$ cat config.mk
export PLATFORM = ihp-sg13g2
export DESIGN_NAME = emu_time_ctrl
export DESIGN_NICKNAME = d
export VERILOG_FILES = /design/src/rtl/emu_time_pkg.sv /design/src/rtl/dt_min_tree.sv /design/src/rtl/emu_time_ctrl.sv
export SDC_FILE = /design/constraint.sdc
export NUM_CORES = 1
export LEC_CHECK = 0
export CAP_MARGIN = 20
export CORE_UTILIZATION = 30
export CTS_BUF_LIST = sg13g2_buf_16
export CTS_CLUSTER_DIAMETER = 50
export DETAILED_ROUTE_END_ITERATION = 8
export DONT_BUFFER_PORTS = 1
export GPL_TIMING_DRIVEN = 0
export PLACE_DENSITY_LB_ADDON = 0.12
export RECOVER_POWER = 100
export SLEW_MARGIN = 20
export SYNTH_ARGS = -nofsm -noshare
export SYNTH_HDL_FRONTEND = slang
export SYNTH_HIERARCHICAL = 1
export SYNTH_SLANG_ARGS = --single-unit
$ cat constraint.sdc
create_clock -name clk -period 5.3 [get_ports clk]
set_input_delay 0.53 -clock clk [delete_from_list [all_inputs] [get_ports clk]]
set_output_delay 0.53 -clock clk [all_outputs]
set_load 0.1 [all_outputs]
$ cat src/rtl/emu_time_pkg.sv
// emu_time_pkg: shared state/command encodings and default widths for the emulation time controller.
package emu_time_pkg;
    localparam int N_REQ_DEF      = 4;
    localparam int DT_WIDTH_DEF   = 24;
    localparam int TIME_WIDTH_DEF = 40;

    typedef enum logic [1:0] {
        S_IDLE = 2'd0,
        S_RUN  = 2'd1,
        S_STEP = 2'd2,
        S_HALT = 2'd3
    } state_t;

    typedef enum logic [1:0] {
        OP_STOP     = 2'd0,
        OP_RUN      = 2'd1,
        OP_STEP     = 2'd2,
        OP_SET_STOP = 2'd3
    } op_t;
endpackage

$ cat src/rtl/dt_min_tree.sv
// dt_min_tree: unsigned minimum over all timestep request lanes; a zero lane places no constraint.
module dt_min_tree
    import emu_time_pkg::*;
#(
    parameter int N_REQ    = N_REQ_DEF,
    parameter int DT_WIDTH = DT_WIDTH_DEF
) (
    input  logic [N_REQ*DT_WIDTH-1:0] dt_req,
    output logic [DT_WIDTH-1:0]       dt_min
);
    always_comb begin
        dt_min = '1;
        for (int i = 0; i < N_REQ; i++)
            if (dt_req[i*DT_WIDTH +: DT_WIDTH] != '0 && dt_req[i*DT_WIDTH +: DT_WIDTH] < dt_min)
                dt_min = dt_req[i*DT_WIDTH +: DT_WIDTH];
    end
endmodule

$ cat src/rtl/emu_time_ctrl.sv
// emu_time_ctrl: run/step/halt control of an emulated model, issuing clock enables and timesteps
// bounded by the requesters' limits and an optional stop time.
module emu_time_ctrl
    import emu_time_pkg::*;
#(
    parameter int N_REQ      = N_REQ_DEF,
    parameter int DT_WIDTH   = DT_WIDTH_DEF,
    parameter int TIME_WIDTH = TIME_WIDTH_DEF
) (
    input  logic                      clk,
    input  logic                      rst,
    input  logic                      cmd_valid,
    output logic                      cmd_ready,
    input  logic [1:0]                cmd_op,
    input  logic [TIME_WIDTH-1:0]     cmd_arg,
    input  logic [N_REQ*DT_WIDTH-1:0] dt_req,
    output logic                      emu_ce,
    output logic [DT_WIDTH-1:0]       emu_dt,
    output logic [TIME_WIDTH-1:0]     emu_time,
    output logic                      stop_hit,
    output logic [1:0]                state_o
);
    state_t                state, state_nxt;
    logic [DT_WIDTH-1:0]   dt_min, dt_min_reg, dt_app;
    logic [TIME_WIDTH-1:0] stop_time, remain;
    logic [TIME_WIDTH:0]   sum;
    logic                  stop_en, acc, fire, at_stop;

    dt_min_tree #(.N_REQ(N_REQ), .DT_WIDTH(DT_WIDTH)) u_min (
        .dt_req (dt_req),
        .dt_min (dt_min)
    );

    assign cmd_ready = state != S_STEP;
    assign acc       = cmd_valid && cmd_ready;
    assign remain    = stop_time > emu_time ? stop_time - emu_time : '0;
    assign dt_app    = stop_en && remain < TIME_WIDTH'(dt_min_reg) ? remain[DT_WIDTH-1:0] : dt_min_reg;
    assign sum       = {1'b0, emu_time} + (TIME_WIDTH+1)'(dt_app);
    // Covers both landing exactly on the stop time and already being at/past it (dt_app = 0).
    assign at_stop   = stop_en && sum >= {1'b0, stop_time};
    assign fire      = (state == S_RUN || state == S_STEP) && dt_app != '0;
    assign stop_hit  = state == S_HALT;
    assign state_o   = state;

    always_comb begin
        state_nxt = state;
        if (state == S_STEP)
            state_nxt = S_IDLE;
        else if (state == S_RUN && at_stop)
            state_nxt = S_HALT;
        if (acc) begin
            if (cmd_op == OP_STOP)
                state_nxt = S_IDLE;
            else if (cmd_op == OP_RUN && (state == S_IDLE || (state == S_HALT && stop_time > emu_time)))
                state_nxt = S_RUN;
            else if (cmd_op == OP_STEP && state == S_IDLE)
                state_nxt = S_STEP;
        end
    end

    always_ff @(posedge clk or posedge rst) begin
        if (rst) begin
            state      <= S_IDLE;
            emu_ce     <= 1'b0;
            emu_dt     <= '0;
            emu_time   <= '0;
            stop_time  <= '0;
            stop_en    <= 1'b0;
            dt_min_reg <= '1;
        end else begin
            state      <= state_nxt;
            dt_min_reg <= dt_min;
            emu_ce     <= fire;
            emu_dt     <= fire ? dt_app : '0;
            if (fire)
                emu_time <= sum[TIME_WIDTH] ? '1 : sum[TIME_WIDTH-1:0];
            if (acc && cmd_op == OP_SET_STOP) begin
                stop_time <= cmd_arg;
                stop_en   <= 1'b1;
            end
        end
    end
endmodule

-- After elaboration in Yosys (flattened, before gate mapping)
Index checks and enable logic that the tools add are counted.
- equal/unequal tests: 7
- muxes and demuxes: 14
- reduce and logical (&&, ||, !) cells: 22
- $lt $le $gt $ge: 7
- add/subtract/negate cells: 2
- operators by type and width (operator ; count):
    24-bit 2-to-1 mux ; 6
    24-bit nonzero test ; 5
    40-bit 2-to-1 mux ; 2
    24-bit < comparator ; 3
    40-bit by 24-bit adder with 41-bit output ; 1
    41-bit by 40-bit >= comparator with 1-bit output ; 1
    40-bit > comparator ; 1
    40-bit by 24-bit < comparator with 1-bit output ; 1
    40-bit subtractor ; 1
    24-bit < comparator, second input constant ; 1
    1-bit logical AND ; 13
    2-bit 2-to-1 mux ; 6
    2-bit equality test, second input constant ; 4
    2-bit by 1-bit equality test with 1-bit output, second input constant ; 2
    2-bit logical NOT ; 2
    1-bit logical OR ; 2
    2-bit inequality test, second input constant ; 1
- register bits after elaboration: 132
- input port bits: 141
- word-level logic and storage cells: 59

-- Depth between registers and ports, before layout
- depth after elaboration: 15
- gate-level depth with buffers: 48

-- Hierarchy
The synthesis kept the hierarchy.
- modules (own cells, without submodules) (module ; area an instance (um2) ; cells an instance ; instances ; sequential area each (um2)):
    emu_time_ctrl ; 25222.1 ; 2034 ; 1 ; 6466.5
    dt_min_tree ; 8837.3 ; 836 ; 1 ; 0.0

-- Least setup slack after synthesis
No wires, ideal clock.
- path kind: register -> register
- start point: register emu_time[5]
- end point: register state[1] (netlist: state_o[1])
- buffers on the path: 14
- arrival time: 4.947 ns
- setup slack: 0.226 ns
- stages on the path, launching flop included: 47
- clock period less this slack: 5.074 ns
- cells stage by stage: dfrbpq_1 buf_4 xnor2_1 buf_2 nand4_1 buf_4 or4_1 nand4_1 buf_4 nand4_1 buf_4 and3_2 buf_4 nor2_2 buf_8 nand4_1 a221oi_1 nand4_1 (+11 left out) buf_4 nor3_1 or2_1 buf_4 or2_1 buf_4 or2_1 buf_4 nor2_2 nand2_2 nand2_2 a21oi_2 nor4_2 nand4_1 or3_1 a21oi_1 o21ai_1 o21ai_1
- cells in the longest elaborated chain, start to end: 15
- elaborated cells between the ends (all ways): 19
- ends and longest elaborated chain (element ; line ; RTL):
    start: declaration ; emu_time_ctrl.sv:19 ; output logic [TIME_WIDTH-1:0] emu_time,
    start signal: assignment ; emu_time_ctrl.sv:76 ; emu_time <= sum[TIME_WIDTH] ? '1 : sum[TIME_WIDTH-1:0];
    40-bit subtractor or 40-bit > comparator (tied branches) ; emu_time_ctrl.sv:36, emu_time_ctrl.sv:54 ;
    40-bit 2-to-1 mux ; emu_time_ctrl.sv:36 ; assign remain = stop_time > emu_time ? stop_time - emu_time : '0;
    40-bit by 24-bit < comparator with 1-bit output ; emu_time_ctrl.sv:37 ; assign dt_app = stop_en && remain < TIME_WIDTH'(dt_min_reg) ? remain[DT_WIDTH-1:0] : dt_min_reg;
    1-bit logical AND ; emu_time_ctrl.sv:37 ;
    24-bit 2-to-1 mux ; emu_time_ctrl.sv:37 ;
    40-bit by 24-bit adder with 41-bit output ; emu_time_ctrl.sv:38 ; assign sum = {1'b0, emu_time} + (TIME_WIDTH+1)'(dt_app);
    41-bit by 40-bit >= comparator with 1-bit output ; emu_time_ctrl.sv:40 ; assign at_stop = stop_en && sum >= {1'b0, stop_time};
    1-bit logical AND ; emu_time_ctrl.sv:40 ;
    1-bit logical AND ; emu_time_ctrl.sv:49 ; else if (state == S_RUN && at_stop)
    2-bit 2-to-1 mux ; emu_time_ctrl.sv:49 ;
    2-bit 2-to-1 mux ; emu_time_ctrl.sv:47 ; if (state == S_STEP)
    2-bit 2-to-1 mux ; emu_time_ctrl.sv:56 ; else if (cmd_op == OP_STEP && state == S_IDLE)
    2-bit 2-to-1 mux ; emu_time_ctrl.sv:54 ; else if (cmd_op == OP_RUN && (state == S_IDLE || (state == S_HALT && stop_time > emu_time)))
    2-bit 2-to-1 mux ; emu_time_ctrl.sv:52 ; if (cmd_op == OP_STOP)
    2-bit 2-to-1 mux (*) ; emu_time_ctrl.sv:51 ; if (acc) begin
    named net state_nxt[1] ; emu_time_ctrl.sv:23 ; state_t state, state_nxt;
    end signal: assignment ; emu_time_ctrl.sv:71 ; state <= state_nxt;
    end: declaration ; emu_time_ctrl.sv:23 ;
Mark *: on every way through the listed nets, which the timed path passes. The rest lies on a longest branch.
A chain may end at the register's enable or synchronous reset.

-- Worst setup path after layout
- start point: register emu_time[2]
- end point: register state[1] (netlist: state_o[1])
Same word-level chain as after synthesis.

==> results.md <==
* Area contributors post-synth: dfrbpq_1 (19%), o21ai_1 (7.3%), a21oi_1 (5.5%), nor2_1 (5.3%), mux2_1 (5.1%)
* Max stage delay cell, worst path: dfrbpq_2
* Vias post-DR at 22204
* Max-cap violation count at 0
* Synthesized area per cell at 11.87 um2
* Crit path launch type: flop
* Count leader, synth: o21ai_1
* WL final at 117100 um
* Outcome: finished, violations left
* Critical-path maximum fanout at 8
* Sequential share of power at 21.9%
* CP max stage delay at 330 ps
* Vias in the first global route at 21520
* Most common cell on crit path: buf_1
* Hold/Removal Path Class: in2reg
* Failing checks: fanout limit, setup timing
* I/O pins at 210
* DRC Markers at 0
* CTS tree: done
* Cell internal pwr at 0.006542 W
* RSZ-0062 raised after global routing: true
* Nets at 3334
* Power per cell area at 311.0 nW/um2
* Drt wl/cell at 36.65 um
* Critical Path RT at 5470 ps
* Fin. Hold Viols at 0
* Max_slew headroom at 71.43%
* Row count at 88
* Crit path DAT at 6170 ps
* Core area at 111900 um2
* Gr usage total at 10.74%
* Max Slew Vio Count at 0
* Hold Path Depth at 2
* Placement Cell Area at 34990 um2
* Yosys top cell area share at 18.99%
* Chip Width at 372.0 um
* Comb pwr share at 63.3%
* Synth area leader: dfrbpq_1
* Power share of the clock group at 14.8%
* Vias/cell at 6.950
* GRT overflow at 0
* Number of buffers on the longest clock path at 3
* Syn Std Cell Area at 34060 um2
* Post-route antenna net violation count at 0
* Num CTS Buffers at 49
* Initial antenna violation count at 0
* Final setup violation count at 40
* Pins over their fanout limit at 1
* Netlist cell types at 40
* Slew @ Worst Pin at 716.3 ps
* Clock root buffer: buf_16
* Die Y at 372.0 um
* Seq. cell area at 6539 um2
* Clock latency on the worst-skew pair at 300 ps
* Fin area at 39630 um2
* Layout area overhead at 16.34%
* Final setup skew at 10.95 ps
* Worst-path clk slew at 20 ps
* Post-Syn Nets at 3011
* Share of cells above drive strength 1 at 14.15%
* Largest registers: emu_time: 40 flops, stop_time: 40 flops
* Sw Share at 46.88%
* Main synth FF type: dfrbpq_1
* Synth Instances at 2870
* Fmax at 166.9 MHz
* Largest net degree at the start of global routing at 17
* H-Tree Level Count at 5
* Critical path class: reg2reg
* Sequential fraction of the synthesis area at 18.99%
* Starting Density at 30.43%
* First-pass GRT wire length at 168100 um
* PnR worst setup slack at -692.3 ps
* Clock sink count at 132
* Crit end category: flop
* R2R depth at 56
* DP Wirelength at 96550 um
* Initial drt markers at 1575
* Post-layout min period at 5992 ps
* N_taps at 0
* Fill cells at 7592
* Number of warnings issued by yosys at 4
* Final setup TNS at -13160 ps
* Worst VDD drop at 7.306 mV
* Final Cycle Share at 113.1%
* Static Leak at 4712 nW
* Seq cells post-synth at 132
* Port Buffers at 0
* Die area at 138400 um2
* DRT Pass-1 Iters at 5
* Final GP Congestion at 0.5539
* Switch Pwr at 0.005778 W
* Commonest cells in the netlist: o21ai_1 (274), nor2_1 (250), nand2_1 (228), a21oi_1 (207), inv_1 (167)
* Hold_buf cts at 0
* Multi-input gate area at 23280 um2
* Diode count at 0
[metal layers]
| metal | vias up | wire length, um | GRT usage [%] |
|---|---|---|---|
| Metal5 | - | 153 | 0 |
| Metal4 | 21 | 6305 | 0.5162 |
| Metal1 | 10673 | - | - |
| Metal2 | 10625 | 56090 | 25.03 |
| Metal3 | 885 | 54540 | 18.03 |
[layout by cell type, fill, tap and decap left out, drive strengths merged, types with 26 or more instances in the layout]
master | netlist | layout
xor2 | 45 | 45
nand2 | 235 | 235
nor3 | 85 | 85
xnor2 | 91 | 91
nand3 | 108 | 108
a221oi | 68 | 68
dfrbpq | 132 | 132
nand4 | 86 | 86
nand2b | 123 | 123
o21ai | 274 | 274
nor2b | 96 | 96
buf | 325 | 646
a22oi | 61 | 61
or2 | 52 | 52
nor4 | 78 | 78
inv | 169 | 173
nor2 | 256 | 256
and4 | 26 | 26
and2 | 62 | 62
a21o | 98 | 98
a21oi | 224 | 224
mux2 | 96 | 96
[final timing paths]
kind / end / from / slack, ps
min in group asynchronous: stop_time[17] / rst / 920
setup / recovery: state_o[1] / emu_time[2] / -690
hold reg to reg: stop_en / stop_en / 360
max in group asynchronous: emu_time[35] / rst / 3580
setup reg to reg: state_o[1] / emu_time[2] / -690
hold / removal: stop_time[32] / cmd_arg[32] / 330
[cell type report]
class                           count  share of cell area (%)
Multi-Input combinational cell   2244                   58.75
Timing Repair Buffer              282                   6.932
Clock inverter                      4                 0.05495
Sequential cell                   132                   16.50
Buffer                            315                   9.812
Inverter                          169                   2.335
Clock buffer                       49                   5.609
[cells by family (layout without fill, tap and decap cells)]
logic type | Yosys count | after routing | share of synthesized area [%]
simple gates | 1287 | 1287 | 34.66
compound gates | 725 | 725 | 22.03
buf+inv | 494 | 819 | 13.40
xor+xnor | 136 | 136 | 5.796
flops | 132 | 132 | 18.99
mux | 96 | 96 | 5.119
[stage by stage]
| step | total power, W | setup slack [ps] | util (%) | std cells | hold WS, ps |
|---|---|---|---|---|---|
| 5_1_grt | 0.01312 | -1009 | 35.40 | 3195 | 269.4 |
| 2_1_floorplan | 0.007705 | 226.1 | - | 2870 | 312.7 |
| 4_1_cts | 0.01216 | -512.7 | 35.23 | 3188 | 264.2 |
| 6_report | 0.01232 | -692.3 | 35.40 | 3195 | 326.9 |
| 3_3_place_gp | 0.009389 | -1685 | 30.43 | 2870 | 355.0 |
| 3_5_place_dp | 0.009558 | -2718 | 31.26 | 2998 | 361.7 |
[critical path, delay by kind of cell (launching register included)]
| kind | cells | cell delay, ps |
|---|---|---|
| compound gates | 8 | 980 |
| flops | 1 | 330 |
| xor+xnor | 1 | 130 |
| buf+inv | 31 | 2430 |
| simple gates | 16 | 1960 |
[repair_timing]
action	CTS	global route
pin swaps	80	28
setup buffers	152	7
endpoints found under the setup margin	79	70
hold endpoints to repair	0	0
gates resized for setup	220	34
[power groups by stage]
stage                     Combinational (W)  Clock, W  Sequential [W]
after floorplan                     0.00508         0         0.00262
after global placement              0.00669         0         0.00270
after detailed placement            0.00687         0         0.00269
after CTS                           0.00761   0.00184         0.00272
after global routing                0.00849   0.00189         0.00274
final                               0.00780   0.00182         0.00270
No activity file was read; power rests on OpenSTA's default activity.
